===== config.mk =====
export PLATFORM = asap7
export DESIGN_NAME = mdu_divider
export DESIGN_NICKNAME = d
export VERILOG_FILES = /design/src/rtl/mdu_pkg.sv /design/src/rtl/mdu_abs_neg.sv /design/src/rtl/mdu_divider.sv
export SDC_FILE = /design/constraint.sdc
export NUM_CORES = 1
export LEC_CHECK = 0
export ABC_AREA = 0
export ABC_CLOCK_PERIOD_IN_PS = 704
export BUFFER_PORTS_ARGS = -buffer_cell BUFx3_ASAP7_75t_R
export CAP_MARGIN = 20
export CORE_AREA = 1 1 24.3 24.5
export CORNER = TC
export DETAILED_ROUTE_END_ITERATION = 7
export DIE_AREA = 0 0 25.3 25.5
export PLACE_DENSITY = 0.53
export SYNTH_ARGS = -nofsm -noshare
export SYNTH_HDL_FRONTEND = slang
export SYNTH_SLANG_ARGS = --single-unit

===== constraint.sdc =====
# times in ps, capacitances in fF
create_clock -name clk -period 704 [get_ports clk]
set_input_delay 211.2 -clock clk [delete_from_list [all_inputs] [get_ports clk]]
set_output_delay 211.2 -clock clk [all_outputs]
set_load 5 [all_outputs]

===== src/rtl/mdu_pkg.sv =====
`default_nettype none
//----------------------------------------------------------------------------
// mdu_pkg : shared types and constants for the MDU divider
// Rev 1.0
//----------------------------------------------------------------------------
package mdu_pkg;

  localparam int MDU_WIDTH = 32;

  // Magnitude quotient produced by a divide by zero, before sign fixup
  localparam logic [MDU_WIDTH-1:0] MDU_DIV0_Q = '1;

  typedef enum logic [1:0] {
    IDLE = 2'd0,
    CALC = 2'd1,
    FIX  = 2'd2,
    DONE = 2'd3
  } div_state_t;

endpackage
`default_nettype wire


===== src/rtl/mdu_abs_neg.sv =====
`default_nettype none
//----------------------------------------------------------------------------
// mdu_abs_neg : combinational conditional two's-complement negate
// Rev 1.0
//----------------------------------------------------------------------------
module mdu_abs_neg #(
  parameter int WIDTH = 32
) (
  input  logic [WIDTH-1:0] a_i,
  input  logic             neg_i,
  output logic [WIDTH-1:0] y_o
);

  assign y_o = neg_i ? (~a_i + WIDTH'(1)) : a_i;

endmodule
`default_nettype wire


===== src/rtl/mdu_divider.sv =====
`default_nettype none
//----------------------------------------------------------------------------
// mdu_divider : radix-2 restoring DIV/DIVU unit with sign-fixup cycle
// Option: MDU_DIV_FAST_ZERO_EN (single-cycle divide by zero).  Rev 1.0
//----------------------------------------------------------------------------
module mdu_divider
  import mdu_pkg::*;
#(
  parameter int WIDTH = MDU_WIDTH
) (
  input  logic             clk,
  input  logic             rst_n,
  input  logic             start_i,
  input  logic             div_ena_i,
  input  logic             divu_ena_i,
  input  logic [WIDTH-1:0] dividend_i,
  input  logic [WIDTH-1:0] divisor_i,
  output logic [WIDTH-1:0] q_o,
  output logic [WIDTH-1:0] r_o,
  output logic             busy_o,
  output logic             done_o
);

  localparam int CNT_W = $clog2(WIDTH);

  div_state_t       state_q;
  logic [WIDTH-1:0] dq_q;
  logic [WIDTH-1:0] dvs_q;
  logic [WIDTH-1:0] rem_q;
  logic [WIDTH-1:0] q_q;
  logic [WIDTH-1:0] r_q;
  logic [CNT_W-1:0] cnt_q;
  logic             qneg_q;
  logic             rneg_q;
  logic             busy_q;
  logic             done_q;

  logic             w_accept;
  logic             w_qneg;
  logic             w_rneg;
  logic             w_dvs_neg;
  logic [WIDTH-1:0] w_dvd_mag;
  logic [WIDTH-1:0] w_dvs_mag;
  logic [WIDTH-1:0] w_q_fix;
  logic [WIDTH-1:0] w_r_fix;
  logic [WIDTH:0]   w_rem_sh;
  logic [WIDTH:0]   w_diff;
  logic             w_qbit;
  logic [WIDTH-1:0] rem_d;
  logic [WIDTH-1:0] dq_d;
  logic             w_fast_zero;
  logic [WIDTH-1:0] w_div0_q;

  assign w_accept  = start_i & (div_ena_i | divu_ena_i) &
                     ((state_q == IDLE) | (state_q == DONE));
  assign w_qneg    = div_ena_i & (dividend_i[WIDTH-1] ^ divisor_i[WIDTH-1]);
  assign w_rneg    = div_ena_i & dividend_i[WIDTH-1];
  assign w_dvs_neg = div_ena_i & divisor_i[WIDTH-1];

  mdu_abs_neg #(.WIDTH(WIDTH)) u_dvd_abs (.a_i(dividend_i), .neg_i(w_rneg),    .y_o(w_dvd_mag));
  mdu_abs_neg #(.WIDTH(WIDTH)) u_dvs_abs (.a_i(divisor_i),  .neg_i(w_dvs_neg), .y_o(w_dvs_mag));
  mdu_abs_neg #(.WIDTH(WIDTH)) u_q_fix   (.a_i(dq_q),       .neg_i(qneg_q),    .y_o(w_q_fix));
  mdu_abs_neg #(.WIDTH(WIDTH)) u_r_fix   (.a_i(rem_q),      .neg_i(rneg_q),    .y_o(w_r_fix));

  // dq_q shifts dividend bits out of the top and quotient bits in at the bottom
  assign w_rem_sh = {rem_q, dq_q[WIDTH-1]};
  assign w_diff   = w_rem_sh - {1'b0, dvs_q};
  assign w_qbit   = ~w_diff[WIDTH];
  assign rem_d    = w_qbit ? w_diff[WIDTH-1:0] : w_rem_sh[WIDTH-1:0];
  assign dq_d     = {dq_q[WIDTH-2:0], w_qbit};

`ifdef MDU_DIV_FAST_ZERO_EN
  assign w_fast_zero = (divisor_i == '0);
  assign w_div0_q    = w_qneg ? WIDTH'(1) : {WIDTH{MDU_DIV0_Q[0]}};
`else
  assign w_fast_zero = 1'b0;
  assign w_div0_q    = '0;
`endif

  always_ff @(posedge clk or negedge rst_n) begin
    if (!rst_n) begin
      state_q <= IDLE;
      dq_q    <= '0;
      dvs_q   <= '0;
      rem_q   <= '0;
      q_q     <= '0;
      r_q     <= '0;
      cnt_q   <= '0;
      qneg_q  <= 1'b0;
      rneg_q  <= 1'b0;
      busy_q  <= 1'b0;
      done_q  <= 1'b0;
    end else begin
      done_q <= 1'b0;
      case (state_q)
        CALC: begin
          rem_q <= rem_d;
          dq_q  <= dq_d;
          cnt_q <= cnt_q + CNT_W'(1);
          if (cnt_q == CNT_W'(WIDTH - 1)) begin
            state_q <= FIX;
          end
        end
        FIX: begin
          q_q     <= w_q_fix;
          r_q     <= w_r_fix;
          busy_q  <= 1'b0;
          done_q  <= 1'b1;
          state_q <= DONE;
        end
        default: begin
          state_q <= IDLE;
          if (w_accept) begin
            qneg_q <= w_qneg;
            rneg_q <= w_rneg;
            dvs_q  <= w_dvs_mag;
            dq_q   <= w_dvd_mag;
            rem_q  <= '0;
            cnt_q  <= '0;
            if (w_fast_zero) begin
              // -|x| carrying x's own sign is x, so the remainder is the raw dividend
              q_q     <= w_div0_q;
              r_q     <= dividend_i;
              done_q  <= 1'b1;
              state_q <= DONE;
            end else begin
              busy_q  <= 1'b1;
              state_q <= CALC;
            end
          end
        end
      endcase
    end
  end

  assign q_o    = q_q;
  assign r_o    = r_q;
  assign busy_o = busy_q;
  assign done_o = done_q;

endmodule
`default_nettype wire


==> results of run 1 <==
critical path, cell delays in order:
cell and delay, ps:
BUFx3 19, OR5x1 57, OR5x1 55, OR3x1 41
OR5x1 82, OR5x1 59, OR3x1 35, OR2x2 28
NAND2x1 12, XNOR2x2 40, OA21x2 23
worst max path at each step:
stage | from | end | slack, ps | depth (start not counted)
after global placement | divisor_i[3] | dvs_q[30]$_DFFE_PN0P_ | 29 | 11
final | divisor_i[0] | dvs_q[30]$_DFFE_PN0P_ | 106 | 11
after global routing | divisor_i[3] | dvs_q[30]$_DFFE_PN0P_ | 96 | 11
after detailed placement | divisor_i[3] | dvs_q[30]$_DFFE_PN0P_ | 26 | 11
after CTS | divisor_i[3] | dvs_q[30]$_DFFE_PN0P_ | 108 | 11
after floorplan | divisor_i[4] | dvs_q[30]$_DFFE_PN0P_ | 83 | 10
layout by cell type (no fill, tap or decap), drive strengths merged, types with 20 or more instances in the layout:
master     netlist  layout
MAJ             20      20
OR2             25      25
NAND2           63      63
INV            127     134
OR4             20      20
XNOR2          120     120
BUF             83     176
OAI22           29      29
NOR2            20      20
OA21            82      82
AO32            32      32
AND3            62      62
OAI21           36      36
AND4            21      21
TIEHI            1     171
AO21           181     181
DFFASRHQN      171     171
AND2           105     105
XOR2            45      45
OR3             48      48
cells by family (layout without fill, tap and decap cells):
kind of cell,count (synthesis),in the layout,synth area share
AOI/OAI and AO/OA,438,438,0.2535
other,1,171,0.0002332
DFF,171,171,0.3456
xor gates and xnor gates,165,165,0.1411
adders and majority gates,21,21,0.01508
and+or+nand+nor,378,378,0.1824
buffers and inverters,210,310,0.06204
registers in the layout, summed over array words and instances, names as in the netlist:
register  cells
dq_q         32
dvs_q        32
q_o          32
r_o          32
rem_q        32
cnt_q         5
state_q       2
busy_o        1
done_o        1
qneg_q        1
rneg_q        1
layer usage:
metal / global-route usage / share of wire / vias up
M7: 0 / 0 / -
M6: 0 / 0 / 0
M5: 0.02158 / 0.030 / 0
M4: 0.01947 / 0.074 / 126
M3: 0.1522 / 0.44 / 717
M2: 0.2238 / 0.45 / 7862
M1: - / - / 5164
layout make-up:
class	count	area, µm²
Inverter	127	5.570
Timing Repair Buffer	151	13.41
Fill cell	2712	325.9
Multi-Input combinational cell	1002	111.0
Tap cell	172	5.016
Tie cell	171	7.480
Clock inverter	7	0.6269
Sequential cell	171	64.82
Clock buffer	25	6.517
through the flow:
stage	instances	hold slack, ps	util	worst slack (ps)	power [W]
CTS	1826	63.54	0.3969	107.8	0.002079
global placement	1794	61.99	0.3837	29.47	0.001747
finish	1826	64.90	0.3969	105.5	0.002068
detailed placement	1794	63.59	0.3837	25.74	0.001754
floorplan	1554	60.11	-	82.68	0.001557
global route	1826	66.76	0.3969	96.27	0.002147
where the power goes:
group	internal (W)	total, W	leakage (nW)	switching [W]
Sequential	0.000434	0.000586	28.4	0.000153
Clock	0.000198	0.000322	10.8	0.000125
Combinational	0.000583	0.00116	129	0.000576
==> impl_metrics.tcl, run 1 <==
set metrics [dict create \
    status "complete, no violations" \
    power.density_nw_per_um2 9641 \
    via_count 13869 \
    wl_m2_um 2078 \
    power.leakage_nw 167.8 \
    cp.arrival_ps 666 \
    ys_types 38 \
    netlist_instances 1384 \
    hold_viol 0 \
    netlist.area_leader.share 0.3456 \
    r2r_setup_slack_ps 171 \
    fin_skew_ps 8.848 \
    drc_errors 0 \
    n_antenna_cell 0 \
    hold_start "cnt_q[3]$_DFFE_PN0P_" \
    hold_path_depth 1 \
    routabilityCongestion 0.5489 \
    clk_latency_ps 83 \
    yosys_most_used_dff "DFFASRHQNx1" \
    setup_viol 0 \
    ctsRootBufferMaster "BUFx8" \
    ys_ff_latch 171 \
    final_antenna_net_count 0 \
    grt_pass1_wl_um 6875 \
    io_pins 135 \
    num_rows 86 \
    cts_made_buffers 17 \
    hpwl_um 3430 \
    async_flop_share 1.000 \
    dr.pass1.iters 4 \
    clock-sinks 171 \
    vdd_drop_max_v 0.002754 \
    fmax_mhz 1671 \
    gr-total-overflow 0 \
    grt_max_degree 68 \
    grt_pass1_vias 12016 \
    cp.required_ps 771 \
    nets 1711 \
    post_cts_resized 0 \
    area_growth_pct 14.37 \
    core_um2 540.4 \
    yosysWarnings 1 \
    syn_area_um2 187.5 \
    reg2reg_from "rem_q[0]$_DFFE_PN0P_" \
    synth_commonest_cells "AO21x1 (181), DFFASRHQNx1 (171), INVx1 (127)" \
    die-area_um2 645.2 \
    fin_setup_tns_ps 0 \
    max-clock-path-buffers 2 \
    critical_path_peak_fanout 12 \
    slew_headroom 0.3031 \
    fin_crit_sh 0.8501 \
    cts_max_level 4 \
    die_width_um 25.30 \
    crit_path_end_kind "flip-flop" \
    synthTopCellsByArea "DFFASRHQNx1 (35%), XNOR2x2 (10%), AO21x1 (8.4%)" \
    routed-wl-m4_um 337 \
    crit_type "input pin to flip-flop" \
    critPathLaunchType "input pin" \
    hp-class "flip-flop to flip-flop" \
    drtIter0Drc 292 \
    synth_largest_area_cell "DFFASRHQNx1" \
    cts_tree "built" \
    wl_um 4570 \
    ys_seq_area_frac 0.3456 \
    worstHoldEndpoint "cnt_q[3]$_DFFE_PN0P_" \
    route.m3.wl_um 2017 \
    fin_crit_ps 598.5 \
    ff2ff_path_depth 13 \
    grt_usage 0.08481 \
    regToRegEndpoint "rem_q[16]$_DFFE_PN0P_" \
    cts.clk_slew.worst_paths_ps 13 \
    routedWlPerCell_um 2.503 \
    ctsHoldBuffers 0 \
    die_h_um 25.50 \
    tightest_slew_ps 223.0 \
    drv_slew 0 \
    dpl-instance-area_um2 207.3 \
    cap_violations 0 \
    stdcell_area_um2 214.5 \
    synth.most_common_cell "AO21x1" \
    drive_gt1_frac 0.3670 \
    initial_core_util 0.3470 \
    avgSynthCellArea_um2 0.1355 \
    cts_setup_buffers 0 \
    io_buffers 134 \
    rsz0062_at_grt "no" \
    via_per_inst 7.595 \
]
No activity file was read; power rests on OpenSTA's default activity.
==> run 2: changes to the inputs <==
MAX_ROUTING_LAYER = M5   (was unset)
REMOVE_ABC_BUFFERS = 1   (was unset)
==> impl_metrics.tcl, run 2 (same netlist as run 1, synthesis figures left out) <==
set metrics [dict create \
    die-area_um2 645.2 \
    p_int_w 0.001202 \
    dr.pass1.iters 4 \
    final_common_cell "AO21x1" \
    grt_pass1_vias 12245 \
    core_um2 540.4 \
    fin_crit_ps 582.0 \
    power_frac_clock 0.158 \
    cts_made_buffers 17 \
    drc_errors 0 \
    drv_slew 0 \
    grt_pass1_wl_um 6881 \
    fmax_mhz 1718 \
    hpwl_um 3217 \
    die_h_um 25.50 \
    post_cts_resized 0 \
    clock-sinks 171 \
    power.switching_w 0.0008638 \
    nets 1710 \
    max-clock-path-buffers 2 \
    cts.clk_slew.worst_paths_ps 14 \
    stdcell_area_um2 215.1 \
    n_antenna_cell 0 \
    vdd_drop_max_v 0.002862 \
    initial_core_util 0.3470 \
    dpl-instance-area_um2 207.3 \
    fin_crit_sh 0.8267 \
    slowest_delay_ps 63 \
    num_rows 86 \
    final_cell_mix "AO21x1 (181), DFFASRHQNx1 (171), TIEHIx1 (171), BUFx3 (146), INVx1 (126)" \
    power.leakage_nw 167.8 \
    ctsHoldBuffers 0 \
    grt_max_degree 126 \
    drive_gt1_frac 0.3666 \
    drtIter0Drc 312 \
    slew_headroom 0.2896 \
    clk_latency_ps 86 \
    io_pins 135 \
    critical_path_peak_fanout 5 \
    hold_viol 0 \
    power.density_nw_per_um2 9607 \
    ctsRootBufferMaster "BUFx8" \
    cp.arrival_ps 650 \
    crit_type "input pin to flip-flop" \
    cp.required_ps 772 \
    cap_violations 0 \
    p_sw_frac 0.4180 \
    fin_setup_tns_ps 0 \
    status "complete, no violations" \
    via_per_inst 7.517 \
    die_width_um 25.30 \
    critical_path.top_delay_family "simple AND/OR/NAND/NOR gates" \
    routedWlPerCell_um 2.482 \
    io_buffers 134 \
    area_growth_pct 14.68 \
    cts_setup_buffers 0 \
    path_buf_inv 1 \
    tightest_slew_ps 227.3 \
    setup_viol 0 \
    critPathLaunchType "input pin" \
    rsz0062_at_grt "no" \
    crit_path_end_kind "flip-flop" \
    fin_skew_ps 9.448 \
    cpMostUsedCell "OR5x1" \
    final_antenna_net_count 0 \
    via_count 13718 \
    wl_um 4530 \
    cts_tree "built" \
    routabilityCongestion 0.6126 \
    gr-total-overflow 0 \
    hp-class "flip-flop to flip-flop" \
    power_frac_seq 0.279 \
    worstPathCellList "BUFx3, OR5x1, OR5x1, OR3x1, OR5x1, OR5x1, OR3x1, OR2x2, NAND2x1, XNOR2x2, OA21x2" \
    cts_max_level 4 \
    grt_usage 0.1109 \
    slowest_stage "OR5x1" \
    p_comb_frac 0.563 \
]
run 2: cell count changes in the layout (fill, tap and decap cells not counted), sizes merged:
cell and delta:
BUF -6, CKINVDC +3, INV +2
run 2: layer usage:
| metal | vias to the layer above | share of wire | GRT usage | wire, µm |
|---|---|---|---|---|
| M6 | 0 | 0 | - | 0 |
| M4 | 125 | 0.061 | 0.02179 | 275 |
| M2 | 7834 | 0.43 | 0.2036 | 1948 |
| M3 | 597 | 0.48 | 0.1666 | 2169 |
| M5 | 0 | 0.030 | 0.02477 | 137 |
| M7 | - | 0 | - | 0 |
| M1 | 5162 | - | - | - |
run 2: metrics by stage:
stage | cells | total power (W) | utilization | hold slack [ps] | setup WS (ps)
2_1_floorplan | 1471 | 0.001521 | - | 60.25 | -183.1
3_3_place_gp | 1793 | 0.001743 | 0.3836 | 62.02 | 42.04
3_5_place_dp | 1793 | 0.001747 | 0.3836 | 63.12 | 41.29
4_1_cts | 1825 | 0.002078 | 0.3980 | 62.95 | 122.8
5_1_grt | 1825 | 0.002146 | 0.3980 | 65.17 | 114.8
6_report | 1825 | 0.002066 | 0.3980 | 63.68 | 122.0
run 2: power by group through the flow:
| stage | Sequential (W) | Combinational (W) | Clock [W] |
|---|---|---|---|
| finish | 0.000577 | 0.00116 | 0.000327 |
| CTS | 0.000578 | 0.00117 | 0.000332 |
| global route | 0.000588 | 0.00122 | 0.000342 |
| floorplan | 0.000579 | 0.000942 | 0 |
| detailed placement | 0.000584 | 0.00116 | 0 |
| global placement | 0.000583 | 0.00116 | 0 |
run 2: final timing paths:
path                                      start  cells after the start  slack [ps]                     to
min                        cnt_q[3]$_DFFE_PN0P_                      1          64   cnt_q[3]$_DFFE_PN0P_
max                                divisor_i[3]                     11         122  dvs_q[30]$_DFFE_PN0P_
max in group asynchronous                 rst_n                      2         425    r_o[25]$_DFFE_PN0P_
min in group asynchronous                 rst_n                      1         133     busy_o$_DFFE_PN0P_
max reg2reg                rem_q[0]$_DFFE_PN0P_                     13         175  rem_q[25]$_DFFE_PN0P_
min reg2reg                cnt_q[3]$_DFFE_PN0P_                      1          64   cnt_q[3]$_DFFE_PN0P_
run 2: cell type report:
type / instances / area (µm²)
clock inverter: 12 / 1.895
clock buffer: 20 / 5.861
tie: 171 / 7.480
timing repair buffer: 150 / 13.38
inverter: 127 / 5.570
tap: 172 / 5.016
fill: 2733 / 325.4
multi-input combinational: 1002 / 111.0
sequential: 171 / 64.82
run 2: worst reg2reg max path: stages, from the launching register on:
cell and delay [ps]:
DFFASRHQNx1 81, INVx1 40, FAx1 42, INVx1 17
MAJx2 30, MAJx2 32, AO21x1 39, AND3x1 28
OAI21x1 17, AO21x1 27, BUFx3 39, AND2x2 56
AO32x1 36, OR2x2 21
==> run 3: changes to the inputs <==
ABC_CLOCK_PERIOD_IN_PS = 490   (was 704)
PLACE_DENSITY = 0.55   (was 0.53)
clock period = 490 ps   (was 704 ps; I/O delays follow)
==> impl_metrics.tcl, run 3 (same netlist as run 1, synthesis figures left out) <==
set metrics [dict create \
    post_cts_resized 0 \
    hold_path_depth 1 \
    multiInputGateArea_um2 111.0 \
    n_antenna_cell 0 \
    hp-class "flip-flop to flip-flop" \
    io_pins 135 \
    grt_max_degree 77 \
    rsz0062_at_grt "no" \
    cp.required_ps 556 \
    cts_max_level 4 \
    die_width_um 25.30 \
    hold_start "cnt_q[3]$_DFFE_PN0P_" \
    grt_pass1_wl_um 6972 \
    hold_viol 0 \
    drc_errors 0 \
    critPathLaunchType "input pin" \
    fin_setup_tns_ps 0 \
    max-clock-path-buffers 2 \
    ctsRootBufferMaster "BUFx8" \
    hpwl_um 3346 \
    gr-total-overflow 0 \
    routabilityCongestion 0.6400 \
    worstPathCellList "BUFx3, OR5x1, OR4x1, OR4x1, OR4x1, OR4x1, OR2x2, OR3x1, AND3x1, AO21x1, AO221x1" \
    routedWlPerCell_um 2.403 \
    clk_latency_ps 92 \
    r2r_setup_slack_ps 13 \
    whs_ps 62.65 \
    die-area_um2 645.2 \
    initial_core_util 0.3470 \
    fillers 2737 \
    ctsHoldBuffers 0 \
    final_util 0.4101 \
    slew_headroom 0.3671 \
    dr.pass1.iters 4 \
    slowest_delay_ps 58 \
    crit_type "input pin to flip-flop" \
    cp.arrival_ps 550 \
    clock-sinks 171 \
    cap_violations 0 \
    nets 1780 \
    wl_um 4553 \
    setup_viol 0 \
    final_cell_mix "BUFx3 (215), AO21x1 (181), DFFASRHQNx1 (171), TIEHIx1 (171), INVx1 (126)" \
    tightest_slew_ps 202.5 \
    slowest_stage "OR5x1" \
    drtIter0Drc 275 \
    core_um2 540.4 \
    fmax_mhz 2067 \
    cts_made_buffers 17 \
    total_power_w 0.003026 \
    reg2reg_from "dvs_q[0]$_DFFE_PN0P_" \
    drive_gt1_frac 0.3923 \
    grt_usage 0.1121 \
    area_growth_pct 18.16 \
    ff2ff_path_depth 14 \
    status "complete, no violations" \
    io_buffers 134 \
    critical_path_peak_fanout 5 \
    die_h_um 25.50 \
    num_rows 86 \
    power.leakage_nw 177.3 \
    via_per_inst 7.454 \
    fin_crit_ps 483.7 \
    register_area_um2 64.82 \
    routed-wl-m4_um 316 \
    drv_slew 0 \
    cpMostUsedCell "OR4x1" \
    final_antenna_net_count 0 \
    final_common_cell "BUFx3" \
    via_count 14125 \
    worstHoldEndpoint "cnt_q[3]$_DFFE_PN0P_" \
    power.density_nw_per_um2 13660 \
    cts_tree "built" \
    cts.clk_slew.worst_paths_ps 16 \
    vdd_drop_max_v 0.004625 \
    regToRegEndpoint "rem_q[19]$_DFFE_PN0P_" \
    fin_skew_ps 18.13 \
    fin_crit_sh 0.9871 \
    crit_path_end_kind "flip-flop" \
    wl_m2_um 1896 \
    grt_pass1_vias 12774 \
    route.m3.wl_um 2195 \
]
-- run 3: cell count changes in the layout (fill, tap and decap cells not counted) --
cell	delta
BUFx6f	+2
INVx6	-4
BUFx8	-1
INVx3	-1
CKINVDCx6p67	-1
BUFx3	+69
INVx4	+1
INVx8	+1
CKINVDCx5p33	+3
BUFx2	+1
-- run 3: worst max path at each step --
stage,start,depth (start not counted),to
after detailed placement,divisor_i[4],12,dvs_q[30]$_DFFE_PN0P_
after CTS,dividend_i[4],11,dq_q[26]$_DFFE_PN0P_
after global placement,divisor_i[4],12,dvs_q[30]$_DFFE_PN0P_
after global routing,dq_q[4]$_DFFE_PN0P_,10,q_o[26]$_DFFE_PN0P_
after floorplan,state_q[1]$_DFFE_PN0P_,7,dq_q[24]$_DFFE_PN0P_
final,dividend_i[4],11,dq_q[26]$_DFFE_PN0P_
-- run 3: power by group --
group | internal, W | total, W | switching (W)
Combinational | 0.000880 | 0.00176 | 0.000879
Sequential | 0.000623 | 0.000795 | 0.000173
Clock | 0.000271 | 0.000472 | 0.000201
-- run 3: final cells by class --
| cell class | count | area share |
|---|---|---|
| well taps | 172 | 0.02263 |
| repair buffers | 220 | 0.08803 |
| clock buffers | 21 | 0.02691 |
| inverters | 127 | 0.02513 |
| flip-flops and latches | 171 | 0.2925 |
| multi-input cells | 1002 | 0.5011 |
| tie cells | 171 | 0.03375 |
| clock inverters | 11 | 0.009935 |
-- run 3: per-layer routing --
layer	vias to the layer above	global-route usage	share of wire
M2	8082	0.2023	0.42
M1	5302	-	-
M7	-	-	0
M6	0	-	0
M3	630	0.1707	0.48
M5	0	0.02308	0.032
M4	111	0.02466	0.069
-- run 3: metrics by stage --
stage               instances  setup WS, ps  cell area, µm²
detailed placement       1859        -113.2           213.1
CTS                      1893         5.755           221.4
global placement         1859        -112.1           213.1
finish                   1895         6.299           221.6
floorplan                1471        -397.1           188.9
global route             1895         1.754           221.6
-- run 3: worst max-delay path, delay by kind of cell --
| kind | cells | cell delay [ps] |
|---|---|---|
| compound gates | 2 | 48 |
| buf+inv | 1 | 15 |
| simple gates | 8 | 337 |
-- run 3: what timing repair did --
action,4_1_cts,5_1_grt
endpoints found under the setup margin,3,1
pin swaps,4,1
setup buffers,2,2
